[config.mk]
export PLATFORM = asap7
export DESIGN_NAME = pc_gen_unit_flat
export DESIGN_NICKNAME = d
export VERILOG_FILES = /design/src/rtl/pc_gen_unit_if.sv /design/src/rtl/pc_gen_unit.sv /design/src/flat_wrapper.sv
export SDC_FILE = /design/constraint.sdc
export NUM_CORES = 1
export LEC_CHECK = 0
export BUFFER_PORTS_ARGS = -buffer_cell BUFx2_ASAP7_75t_R
export CORE_UTILIZATION = 37
export CORNER = BC
export DETAILED_ROUTE_END_ITERATION = 10
export GPL_TIMING_DRIVEN = 0
export PLACE_DENSITY = 0.67
export SLEW_MARGIN = 20
export SYNTH_ARGS = -nofsm -noshare
export SYNTH_HDL_FRONTEND = slang
export SYNTH_SLANG_ARGS = --single-unit
[constraint.sdc]
# times in ps, capacitances in fF
create_clock -name clk -period 190 [get_ports clk]
set_input_delay 9.5 -clock clk [delete_from_list [all_inputs] [get_ports clk]]
set_output_delay 9.5 -clock clk [all_outputs]
set_load 2 [all_outputs]
[src/rtl/pc_gen_unit_if.sv]
// Fetch-side handshake between the IF stage controller and pc_gen_unit.
// Redirect sources, stall and the generated PC/status all travel on this bundle.
interface pc_gen_if #(
  parameter int unsigned XLEN    = 32,
  parameter int unsigned NUM_SRC = 4
);
  logic                      stall;
  logic [NUM_SRC-1:0]        redirect_valid;
  logic [NUM_SRC*XLEN-1:0]   redirect_target;
  logic [XLEN-1:0]           pc;
  logic [XLEN-1:0]           pc_plus_4;
  logic                      pc_valid;
  logic                      redirect_taken;
  logic                      misalign_err;
  logic [XLEN-1:0]           misalign_addr;

  // Requester side: drives stall and redirect requests, observes the PC.
  modport master (
    output stall, redirect_valid, redirect_target,
    input  pc, pc_plus_4, pc_valid, redirect_taken, misalign_err, misalign_addr
  );

  // PC generator side.
  modport slave (
    input  stall, redirect_valid, redirect_target,
    output pc, pc_plus_4, pc_valid, redirect_taken, misalign_err, misalign_addr
  );
endinterface

[src/rtl/pc_gen_unit.sv]
// Program-counter generator for the IF stage.
// Selects next PC from sequential +4 or the highest-priority redirect source
// (index 0 wins), aligns redirect targets and flags misaligned ones, and pulses
// redirect_taken for one cycle so IF can flush.
// Optional build macro PC_REDIRECT_HOLD_EN: redirects seen under stall are
// parked in a single pending slot and applied when the stall releases,
// instead of overriding the stall.
module pc_gen_unit #(
  parameter int unsigned     XLEN         = 32,
  parameter int unsigned     NUM_SRC      = 4,
  parameter logic [XLEN-1:0] RESET_VECTOR = '0,
  parameter int unsigned     IALIGN       = 32
) (
  input logic     clk,
  input logic     rst_n,
  pc_gen_if.slave bus
);

  localparam logic [XLEN-1:0] ALIGN_MASK = (IALIGN == 16) ? XLEN'(1) : XLEN'(3);
  localparam logic [XLEN-1:0] PC_STEP    = XLEN'(4);

  // Registered state
  logic [XLEN-1:0] pc_q;
  logic            pc_valid_q;
  logic            taken_q;
  logic            mis_q;
  logic [XLEN-1:0] mis_addr_q;

  // Next-state values
  logic [XLEN-1:0] pc_d;
  logic            taken_d;
  logic            mis_d;
  logic [XLEN-1:0] mis_addr_d;

  // Winning redirect source for this cycle
  logic            sel_found;
  logic [XLEN-1:0] sel_target;
  logic [XLEN-1:0] sel_aligned;
  logic            sel_misaligned;

`ifdef PC_REDIRECT_HOLD_EN
  localparam int unsigned IDX_W = (NUM_SRC > 1) ? $clog2(NUM_SRC) : 1;

  logic [IDX_W-1:0] sel_idx;
  logic             new_wins;

  logic             pend_valid_q;
  logic [XLEN-1:0]  pend_target_q;
  logic [IDX_W-1:0] pend_idx_q;
  logic             pend_valid_d;
  logic [XLEN-1:0]  pend_target_d;
  logic [IDX_W-1:0] pend_idx_d;
`endif

  // Priority pick: lowest set index wins; other targets are never examined.
  always_comb begin
    sel_found  = 1'b0;
    sel_target = '0;
`ifdef PC_REDIRECT_HOLD_EN
    sel_idx    = '0;
`endif
    for (int unsigned i = 0; i < NUM_SRC; i++) begin
      if (bus.redirect_valid[i] && !sel_found) begin
        sel_found  = 1'b1;
        sel_target = bus.redirect_target[i*XLEN +: XLEN];
`ifdef PC_REDIRECT_HOLD_EN
        sel_idx    = IDX_W'(i);
`endif
      end
    end
  end

  assign sel_misaligned = |(sel_target & ALIGN_MASK);
  assign sel_aligned    = sel_target & ~ALIGN_MASK;

`ifdef PC_REDIRECT_HOLD_EN
  // A fresh request displaces the pending one only at equal or higher priority.
  assign new_wins = sel_found && (!pend_valid_q || (sel_idx <= pend_idx_q));
`endif

  // Next-PC selection and status pulses; nothing moves until pc_valid is up.
  always_comb begin
    pc_d       = pc_q;
    taken_d    = 1'b0;
    mis_d      = 1'b0;
    mis_addr_d = mis_addr_q;
`ifdef PC_REDIRECT_HOLD_EN
    pend_valid_d  = pend_valid_q;
    pend_target_d = pend_target_q;
    pend_idx_d    = pend_idx_q;
`endif
    if (pc_valid_q) begin
`ifdef PC_REDIRECT_HOLD_EN
      // Alignment is judged when a request is accepted (latched or loaded),
      // so a pending target is already aligned when it finally reaches pc.
      if (bus.stall) begin
        if (new_wins) begin
          pend_valid_d  = 1'b1;
          pend_target_d = sel_aligned;
          pend_idx_d    = sel_idx;
          if (sel_misaligned) begin
            mis_d      = 1'b1;
            mis_addr_d = sel_target;
          end
        end
      end else if (new_wins) begin
        pc_d         = sel_aligned;
        taken_d      = 1'b1;
        pend_valid_d = 1'b0;
        if (sel_misaligned) begin
          mis_d      = 1'b1;
          mis_addr_d = sel_target;
        end
      end else if (pend_valid_q) begin
        pc_d         = pend_target_q;
        taken_d      = 1'b1;
        pend_valid_d = 1'b0;
      end else begin
        pc_d = pc_q + PC_STEP;
      end
`else
      if (sel_found) begin
        pc_d    = sel_aligned;
        taken_d = 1'b1;
        if (sel_misaligned) begin
          mis_d      = 1'b1;
          mis_addr_d = sel_target;
        end
      end else if (!bus.stall) begin
        pc_d = pc_q + PC_STEP;
      end
`endif
    end
  end

  // State register with synchronous active-low reset.
  always_ff @(posedge clk) begin
    if (!rst_n) begin
      pc_q       <= RESET_VECTOR;
      pc_valid_q <= 1'b0;
      taken_q    <= 1'b0;
      mis_q      <= 1'b0;
      mis_addr_q <= '0;
    end else begin
      pc_q       <= pc_d;
      pc_valid_q <= 1'b1;
      taken_q    <= taken_d;
      mis_q      <= mis_d;
      mis_addr_q <= mis_addr_d;
    end
  end

`ifdef PC_REDIRECT_HOLD_EN
  // Pending redirect slot, cleared on reset and whenever it is consumed.
  always_ff @(posedge clk) begin
    if (!rst_n) begin
      pend_valid_q  <= 1'b0;
      pend_target_q <= '0;
      pend_idx_q    <= '0;
    end else begin
      pend_valid_q  <= pend_valid_d;
      pend_target_q <= pend_target_d;
      pend_idx_q    <= pend_idx_d;
    end
  end
`endif

  assign bus.pc             = pc_q;
  assign bus.pc_plus_4      = pc_q + PC_STEP;
  assign bus.pc_valid       = pc_valid_q;
  assign bus.redirect_taken = taken_q;
  assign bus.misalign_err   = mis_q;
  assign bus.misalign_addr  = mis_addr_q;

endmodule

[src/flat_wrapper.sv]
// flat-port wrapper written by rule: the top's interface ports become plain ports
module pc_gen_unit_flat 
#(
  parameter int unsigned     XLEN         = 32,
  parameter int unsigned     NUM_SRC      = 4,
  parameter logic [XLEN-1:0] RESET_VECTOR = '0,
  parameter int unsigned     IALIGN       = 32
)
  (clk, rst_n, bus_stall, bus_redirect_valid, bus_redirect_target, bus_pc, bus_pc_plus_4, bus_pc_valid, bus_redirect_taken, bus_misalign_err, bus_misalign_addr);
  pc_gen_if #(.XLEN(XLEN), .NUM_SRC(NUM_SRC)) bus_i ();
  input logic clk;
  input logic rst_n;
  input wire logic [$bits(bus_i.stall)-1:0] bus_stall;
  input wire logic [$bits(bus_i.redirect_valid)-1:0] bus_redirect_valid;
  input wire logic [$bits(bus_i.redirect_target)-1:0] bus_redirect_target;
  output wire logic [$bits(bus_i.pc)-1:0] bus_pc;
  output wire logic [$bits(bus_i.pc_plus_4)-1:0] bus_pc_plus_4;
  output wire logic [$bits(bus_i.pc_valid)-1:0] bus_pc_valid;
  output wire logic [$bits(bus_i.redirect_taken)-1:0] bus_redirect_taken;
  output wire logic [$bits(bus_i.misalign_err)-1:0] bus_misalign_err;
  output wire logic [$bits(bus_i.misalign_addr)-1:0] bus_misalign_addr;
  assign bus_i.stall = bus_stall;
  assign bus_i.redirect_valid = bus_redirect_valid;
  assign bus_i.redirect_target = bus_redirect_target;
  assign bus_pc = bus_i.pc;
  assign bus_pc_plus_4 = bus_i.pc_plus_4;
  assign bus_pc_valid = bus_i.pc_valid;
  assign bus_redirect_taken = bus_i.redirect_taken;
  assign bus_misalign_err = bus_i.misalign_err;
  assign bus_misalign_addr = bus_i.misalign_addr;
  pc_gen_unit #(.XLEN(XLEN), .NUM_SRC(NUM_SRC), .RESET_VECTOR(RESET_VECTOR), .IALIGN(IALIGN)) u_core (.clk(clk), .rst_n(rst_n), .bus(bus_i));
endmodule
==> flow_summary.yaml, run 1 <==
pwr:
  vdd_drop_max_uv: 4690
  report.power.total_mw: 1.69
  power_density_nw_per_um2: 17500
  p_leak_nw: 63.7
critical_path:
  reg2reg_to: "u_core.bus.pc[24]"
  critical_path_class: "reg2out"
  crit_fanout: 7
  worstPathRequired_ps: 181
  endpoint: "bus_pc_plus_4[19]"
  rr_worst_depth: 9
  end_kind: "output port"
  r2r-start: "u_core.bus.pc[2]"
  crit_path_start_kind: "flip-flop"
  r2r_slack_ps: -48
  critPathLaunch: "u_core.bus.pc[2]"
  cp.arrival_ps: 246
global_routing:
  grt_max_degree: 12
  grt_remaining_overflow: 0
  grt_pass1_vias: 6393
  grt_pass1_wl_um: 3360
  grt_util_all_layers_pct: 10.9
job:
  maxCapViolations: 0
yosys:
  ys_top_cells_by_count: "112 x AND2x2, 86 x AO21x1, 72 x INVx1"
  synthCells: 612
  seq_area_frac_synth_pct: 27.0
  synthesis.area_um2: 70.2
  avgSynthCellArea_um2: 0.115
  synth_seq_cells: 65
  synth.distinct_cells: 35
  yosysTopAreaCellShare_pct: 27.0
  synthTopCellsByArea: "DFFHQNx1 27%, AND2x2 14%, AO21x1 11%"
  synth_area_leader_cell: "DFFHQNx1"
  synth_most_common_cell: "AND2x2"
  synth_ff_type: "DFFHQNx1"
  yosys_warnings: 1
  async_reset_ff_share_pct: 0
drt:
  via_per_inst: 6.83
  drtIter0Drc: 175
  antenna_left: 0
  wl_um: 2260
  drc: 0
  routedWlPerCell_um: 2.27
  via_count: 6800
  dr.pass1.iters: 4
sta:
  setup_ws_ps: -65.2
  drv_slew: 0
  setup-violations-final: 48
  hold_viol: 0
  rsz0062_at_grt: "true"
  fin_crit_ps: 255
  slew_headroom_pct: 83.2
  fmax_mhz: 3920
  worstMarginPinSlew_ps: 53.8
  skew_ps: 2.24
  period_share_pct: 134
clock_network:
  clk_latency_ps: 46
  cts_max_level: 3
  clock_tree.root_cell: "BUFx4"
  tritoncts: "done"
  cts_made_buffers: 9
  cts.path.max_buffers: 2
  cts_sinks: 65
  path_clk_slew_ps: 17
layout:
  antennaDiodeCount: 0
  nNetsFinal: 1026
  areaGrowthSynthToFinish_pct: 37.5
  drive_gt1_share_pct: 61.9
  fin_util_pct: 52.1
min_path:
  hold_path_class: "in2reg"
  holdPathStages: 3
floorplan:
  fp.dieH_um: 15.8
  initial_core_util_pct: 37.9
  dieArea_um2: 249
  core_um2: 185
  die_x_um: 15.8
  core.rowCount: 50
  io_pins: 234
placement:
  port_buffers: 227
  dp_slack_ps: -36.1
  gp_congestion: 0.598
  dp_hpwl_um: 1830
outcome:
  status: "complete, but fails checks"
  failed_checks: "setup timing"
state kept, by name, summed over array words and instances (netlist names):
| name | count |
|---|---|
| u_core.bus.pc | 30 |
| u_core.bus.pc_valid | 1 |
| u_core.bus.misalign_addr | 32 |
| u_core.bus.redirect_taken | 1 |
| u_core.bus.misalign_err | 1 |
worst min path at each step:
| stage | from | endpoint | slack, ps |
|---|---|---|---|
| after CTS | bus_redirect_target[31] | u_core.bus.pc[31] | 0.5 |
| final | bus_redirect_target[98] | u_core.bus.pc[2] | 2 |
| after detailed placement | rst_n | u_core.bus.pc_valid | 20 |
| after floorplan | rst_n | u_core.bus.pc_valid | 0.3 |
| after global routing | bus_redirect_target[23] | u_core.bus.misalign_addr[23] | 0.09 |
| after global placement | rst_n | u_core.bus.pc_valid | 19 |
per-layer routing:
layer | vias to the layer above | routed length [um] | global-route usage (%)
M7 | - | 0 | 0
M6 | 0 | 0 | 0
M5 | 0 | 90 | 2.84
M4 | 111 | 335 | 6.19
M3 | 539 | 1010 | 20.6
M2 | 3478 | 823 | 23.5
M1 | 2672 | - | -
cell type report:
| cell class | count | area, um^2 |
|---|---|---|
| timing repair buffer | 265 | 20.4 |
| clock inverter | 2 | 0.146 |
| multi-input combinational | 418 | 44.1 |
| inverter | 72 | 3.21 |
| tap | 100 | 2.92 |
| fill | 1103 | 88.7 |
| buffer | 56 | 4.42 |
| clock buffer | 14 | 2.13 |
| tie | 4 | 0.175 |
| sequential | 65 | 19.0 |
layout by cell type, fill, tap and decap left out, drive strengths merged:
| cell type | synthesis | routed |
|---|---|---|
| TIELO | 1 | 4 |
| OR4 | 15 | 15 |
| AO211 | 5 | 5 |
| AND2 | 112 | 112 |
| OA211 | 29 | 29 |
| OA31 | 1 | 1 |
| OR3 | 14 | 14 |
| AOI22 | 2 | 2 |
| AOI21 | 4 | 4 |
| AND4 | 1 | 1 |
| OR5 | 4 | 4 |
| BUF | 56 | 335 |
| OA21 | 31 | 31 |
| XNOR2 | 16 | 16 |
| AO221 | 28 | 28 |
| AO22 | 4 | 4 |
| NOR2 | 9 | 9 |
| AO32 | 9 | 9 |
| DFFHQN | 65 | 65 |
| OAI21 | 10 | 10 |
| AOI211 | 3 | 3 |
| AO21 | 86 | 86 |
| NOR3 | 3 | 3 |
| NAND2 | 3 | 3 |
| INV | 72 | 74 |
| AOI221 | 2 | 2 |
| XOR2 | 1 | 1 |
| AND3 | 15 | 15 |
| OR2 | 11 | 11 |
where the power goes:
part | switching (mW) | internal, mW
Sequential | 0.0249 | 0.576
Combinational | 0.263 | 0.319
Clock | 0.205 | 0.300
Total | 0.493 | 1.19
worst max-delay path: stages (launching register included):
cell and delay [ps]:
DFFHQNx2 43, OR5x1 39, OR4x1 34, BUFx6f 18, BUFx12f 15, NOR3x2 9, XNOR2x2 26, BUFx3 14
through the flow:
step	std cells	TNS, ps	hold slack (ps)	area, um^2
floorplan	615	-356	0.302	70.3
global placement	942	-982	19.3	89.8
detailed placement	942	-1021	19.5	89.8
CTS	985	-1710	0.462	95.0
global route	996	-1922	0.0851	96.5
finish	996	-1639	2.10	96.5
cell families after synthesis:
family	share of synthesized area [%]
buffers and inverters	10.6
AOI/OAI and AO/OA	34.2
DFF	27.0
other	0.0623
and+or+nand+nor	24.2
xor gates and xnor gates	3.93
repair_timing:
action / 4_1_cts / 5_1_grt
resized for setup: 23 / 17
pin swaps: 20 / 15
endpoints found under the setup margin: 48 / 56
setup buffers: 19 / 10
hold buffers: 7 / 1
gates cloned: 1 / 0
hold endpoints to repair: 4 / 1
Power figures use the tool's default switching activity.
==> run 2, diff against run 1 <==
--- a/config.mk
+++ b/config.mk
@@ -10,7 +10,6 @@
 export CORNER = BC
 export DETAILED_ROUTE_END_ITERATION = 10
 export GPL_TIMING_DRIVEN = 0
-export PLACE_DENSITY = 0.67
 export SLEW_MARGIN = 20
 export SYNTH_ARGS = -nofsm -noshare
 export SYNTH_HDL_FRONTEND = slang
==> constraint.sdc (replaced) <==
# times in ps, capacitances in fF
create_clock -name clk -period 240 [get_ports clk]
set_input_delay 12 -clock clk [delete_from_list [all_inputs] [get_ports clk]]
set_output_delay 12 -clock clk [all_outputs]
set_load 2 [all_outputs]
==> flow_summary.yaml, run 2 (synthesis gave the netlist of run 1 again) <==
outcome:
  status: "complete, but fails checks"
  failed_checks: "setup timing"
sta:
  rsz0062_at_grt: "true"
  period_share_pct: 108
  setup_ws_ps: -18.7
  hold_viol: 0
  skew_ps: 2.77
  fmax_mhz: 3870
  fin_crit_ps: 259
  worstMarginPinSlew_ps: 47.8
  slew_headroom_pct: 85.1
  setup-violations-final: 20
  drv_slew: 0
clock_network:
  cts.path.max_buffers: 2
  cts_made_buffers: 9
  tritoncts: "done"
  clk_latency_ps: 47
  clock_tree.root_cell: "BUFx4"
  cts_sinks: 65
  path_clk_slew_ps: 18
  cts_max_level: 3
layout:
  antennaDiodeCount: 0
  fin_util_pct: 51.7
  largest_reg_flops: 32
  areaGrowthSynthToFinish_pct: 36.4
  layout_commonest_cell: "BUFx2"
  nNetsFinal: 1023
  final-instance-count-excl-fill: 993
  layout_common_cells: "262 x BUFx2, 111 x AND2x2, 86 x AO21x1"
  drive_gt1_share_pct: 61.5
placement:
  dp.cells: 942
  dp_hpwl_um: 1890
  port_buffers: 227
  gp_congestion: 0.597
critical_path:
  cp.arrival_ps: 247
  max_stage_delay_ps: 45
  crit_fanout: 6
  worstPathRequired_ps: 228
  r2r_slack_ps: 16
  crit_path_cell_trace: "OR5x2 > OR4x1 > BUFx6f > BUFx4 > OAI21x1 > AND2x2 > BUFx2"
  crit_path_start_kind: "flip-flop"
  cpMaxStageDelayCell: "DFFHQNx1"
  end_kind: "output port"
  critical_path_class: "reg2out"
floorplan:
  dieArea_um2: 249
  initial_core_util_pct: 37.9
  io_pins: 234
  die_x_um: 15.8
  fp.dieH_um: 15.8
  core_um2: 185
  core.rowCount: 50
pwr:
  vdd_drop_max_uv: 4480
  power_density_nw_per_um2: 13300
  p_leak_nw: 63.1
drt:
  dr.pass1.iters: 4
  wl_um: 2270
  antenna_left: 0
  drtIter0Drc: 192
  routedWlPerCell_um: 2.29
  via_count: 6820
  drc: 0
  via_per_inst: 6.87
job:
  maxCapViolations: 0
global_routing:
  grt_pass1_wl_um: 3400
  grt_max_degree: 13
  grt_util_all_layers_pct: 10.9
  grt_pass1_vias: 6632
  grt_remaining_overflow: 0
min_path:
  hold_path_class: "in2reg"
## run 2: cell count changes in the layout (fill, tap and decap cells not counted), moves of 2 or more
cell	delta
INVx1	+2
BUFx12	-3
INVx5	+2
BUFx2	-4
## run 2: final timing paths
kind | start | endpoint | depth (start not counted)
worst min-delay path | bus_redirect_target[24] | u_core.bus.misalign_addr[24] | 4
worst max register to register | u_core.bus.pc[11] | u_core.bus.pc[29] | 7
worst min register to register | u_core.bus.misalign_addr[1] | u_core.bus.misalign_addr[1] | 3
worst max-delay path | u_core.bus.pc[11] | bus_pc_plus_4[18] | 7
## run 2: area by class of cell
class / instances / area (um^2)
Clock inverter: 5 / 0.423
Tap cell: 100 / 2.92
Timing Repair Buffer: 262 / 20.0
Multi-Input combinational cell: 418 / 44.1
Buffer: 56 / 4.48
Sequential cell: 65 / 19.0
Fill cell: 1089 / 89.4
Tie cell: 4 / 0.175
Inverter: 72 / 3.15
Clock buffer: 11 / 1.47
## run 2: per-layer routing
metal	track usage, %	vias up	wire [um]
M6	0	0	0
M7	0	-	0
M2	23.7	3536	851
M5	3.90	0	114
M1	-	2665	-
M3	20.7	496	1010
M4	4.96	123	295
## run 2: what timing repair did
| item | in CTS | in global routing |
|---|---|---|
| gates cloned | 2 | 0 |
| pin swaps | 11 | 11 |
| setup buffers | 14 | 13 |
| hold buffers | 6 | 0 |
| resized for setup | 25 | 12 |
| endpoints found under the setup margin | 21 | 21 |
| hold endpoints to repair | 4 | 0 |
## run 2: power by group
group | internal [mW] | total (mW) | switching (mW)
logic | 0.248 | 0.455 | 0.208
clock network | 0.168 | 0.343 | 0.175
registers | 0.455 | 0.475 | 0.0201
total | 0.871 | 1.27 | 0.403
## run 2: worst max-delay path: cells and delay by family (launching register included)
family	cells	cell delay (ps)
AND/OR/NAND/NOR	3	87
buffers and inverters	3	55
flip-flops	1	45
AO/OA/AOI/OAI	1	11
## run 2: stage by stage
step,area [um^2],hold slack [ps],setup WS [ps],setup TNS [ps],total power [mW]
global placement,89.8,21.8,12.4,0,0.925
floorplan,70.3,2.80,20.0,0,0.784
CTS,94.3,0.357,-27.7,-363,1.27
finish,95.7,2.52,-18.7,-244,1.27
global route,95.7,1.15,-25.9,-374,1.31
detailed placement,89.8,21.8,11.1,0,0.929
==> run 3, diff against run 2 <==
--- a/config.mk
+++ b/config.mk
@@ -10,6 +10,7 @@
 export CORNER = BC
 export DETAILED_ROUTE_END_ITERATION = 10
 export GPL_TIMING_DRIVEN = 0
+export SKIP_LAST_GASP = 1
 export SLEW_MARGIN = 20
 export SYNTH_ARGS = -nofsm -noshare
 export SYNTH_HDL_FRONTEND = slang
==> flow_summary.yaml, run 3 (synthesis gave the netlist of run 1 again) <==
floorplan:
  dieArea_um2: 249
  core.rowCount: 50
  io_pins: 234
  core_um2: 185
  die_x_um: 15.8
  fp.dieH_um: 15.8
  initial_core_util_pct: 37.9
min_path:
  hold_path_class: "in2reg"
  holdPathStages: 4
sta:
  fmax_mhz: 3860
  rsz0062_at_grt: "true"
  worstMarginPinSlew_ps: 48.3
  setup_ws_ps: -19.1
  whs_ps: 2.59
  slew_headroom_pct: 84.9
  fin_crit_ps: 259
  setup-violations-final: 21
  hold_viol: 0
  period_share_pct: 108
  skew_ps: 2.84
  drv_slew: 0
clock_network:
  clock_tree.root_cell: "BUFx4"
  path_clk_slew_ps: 18
  cts.path.max_buffers: 2
  tritoncts: "done"
  cts_made_buffers: 9
  cts_max_level: 3
  clk_latency_ps: 47
  cts_sinks: 65
layout:
  multi_input_area_um2: 44.1
  nNetsFinal: 1023
  layout_commonest_cell: "BUFx2"
  largest_reg_flops: 32
  layout_common_cells: "267 x BUFx2, 111 x AND2x2, 86 x AO21x1"
  register_area_um2: 19.0
  nFillCells: 1092
  antennaDiodeCount: 0
  drive_gt1_share_pct: 61.4
  areaGrowthSynthToFinish_pct: 36.1
placement:
  gp_congestion: 0.597
  dp_hpwl_um: 1890
  port_buffers: 227
drt:
  wl_um: 2270
  via_per_inst: 6.84
  routedWlPerCell_um: 2.28
  drc: 0
  drtIter0Drc: 209
  dr.pass1.iters: 4
  via_count: 6796
  antenna_left: 0
pwr:
  vdd_drop_max_uv: 4480
  report.power.total_mw: 1.27
  p_leak_nw: 62.8
  power_density_nw_per_um2: 13300
job:
  maxCapViolations: 0
critical_path:
  cp.arrival_ps: 247
  crit_fanout: 6
  critical_path_class: "reg2out"
  crit_path_start_kind: "flip-flop"
  worstPathRequired_ps: 228
  rr_worst_depth: 7
  r2r_slack_ps: 15
  end_kind: "output port"
global_routing:
  grt_pass1_vias: 6631
  grt_remaining_overflow: 0
  grt_util_all_layers_pct: 10.9
  grt_pass1_wl_um: 3400
  grt_max_degree: 13
outcome:
  status: "complete, but fails checks"
  failed_checks: "setup timing"
[run 3: cell count changes in the layout (fill, tap and decap cells not counted)]
cell,before,now
NOR2x1,8,9
BUFx2,262,267
BUFx6f,5,4
NOR2x2,1,0
BUFx3,49,45
[run 3: worst paths after layout]
| check | start | endpoint |
|---|---|---|
| setup / recovery | u_core.bus.pc[11] | bus_pc_plus_4[25] |
| hold / removal | bus_redirect_target[24] | u_core.bus.misalign_addr[24] |
| setup reg to reg | u_core.bus.pc[11] | u_core.bus.pc[29] |
| hold reg to reg | u_core.bus.misalign_addr[0] | u_core.bus.misalign_addr[0] |
[run 3: final cells by class]
cell class	instances	area share (%)
buffer	56	4.69
clock buffer	11	1.54
clock inverter	5	0.443
inverter	72	3.30
multi-input combinational	418	46.1
sequential	65	19.9
tap	100	3.05
tie	4	0.183
timing repair buffer	262	20.8
[run 3: worst max-delay path, cell delays in order, from the launching register on]
cell and delay (ps):
DFFHQNx1 45, OR5x2 38, OR4x1 33, BUFx6f 18
OR3x1 27, AND2x2 21, BUFx2 16
[run 3: stage by stage]
step / instance area, um^2 / cells / util [%] / setup TNS (ps) / setup WS (ps)
after floorplan: 70.3 / 615 / - / 0 / 20.0
after global placement: 89.8 / 942 / 48.5 / 0 / 12.4
after detailed placement: 89.8 / 942 / 48.5 / 0 / 11.1
after CTS: 94.3 / 980 / 50.9 / -365 / -27.7
after global routing: 95.5 / 993 / 51.6 / -385 / -25.9
final: 95.5 / 993 / 51.6 / -254 / -19.1
[run 3: report_power, final]
| group | total, mW | leakage [nW] | switching, mW | internal, mW |
|---|---|---|---|---|
| registers | 0.475 | 10.5 | 0.0202 | 0.455 |
| logic | 0.455 | 50.7 | 0.208 | 0.247 |
| clock network | 0.342 | 1.54 | 0.174 | 0.168 |
[run 3: per-layer routing]
metal / global-route usage, % / wire length, um / up-vias
M1: - / - / 2665
M2: 23.7 / 856 / 3516
M3: 20.7 / 1010 / 492
M4: 4.96 / 289 / 123
M5: 3.90 / 114 / 0
M6: 0 / 0 / 0
M7: 0 / 0 / -
[run 3: timing repair]
action                                 in CTS  in global routing
hold buffers                                6                  0
setup endpoints to repair                  21                 21
endpoints found under the hold margin       4                  0
pin swaps                                  11                 10
setup buffers                              14                 13
gates cloned                                2                  0
gates resized for setup                    23                  6
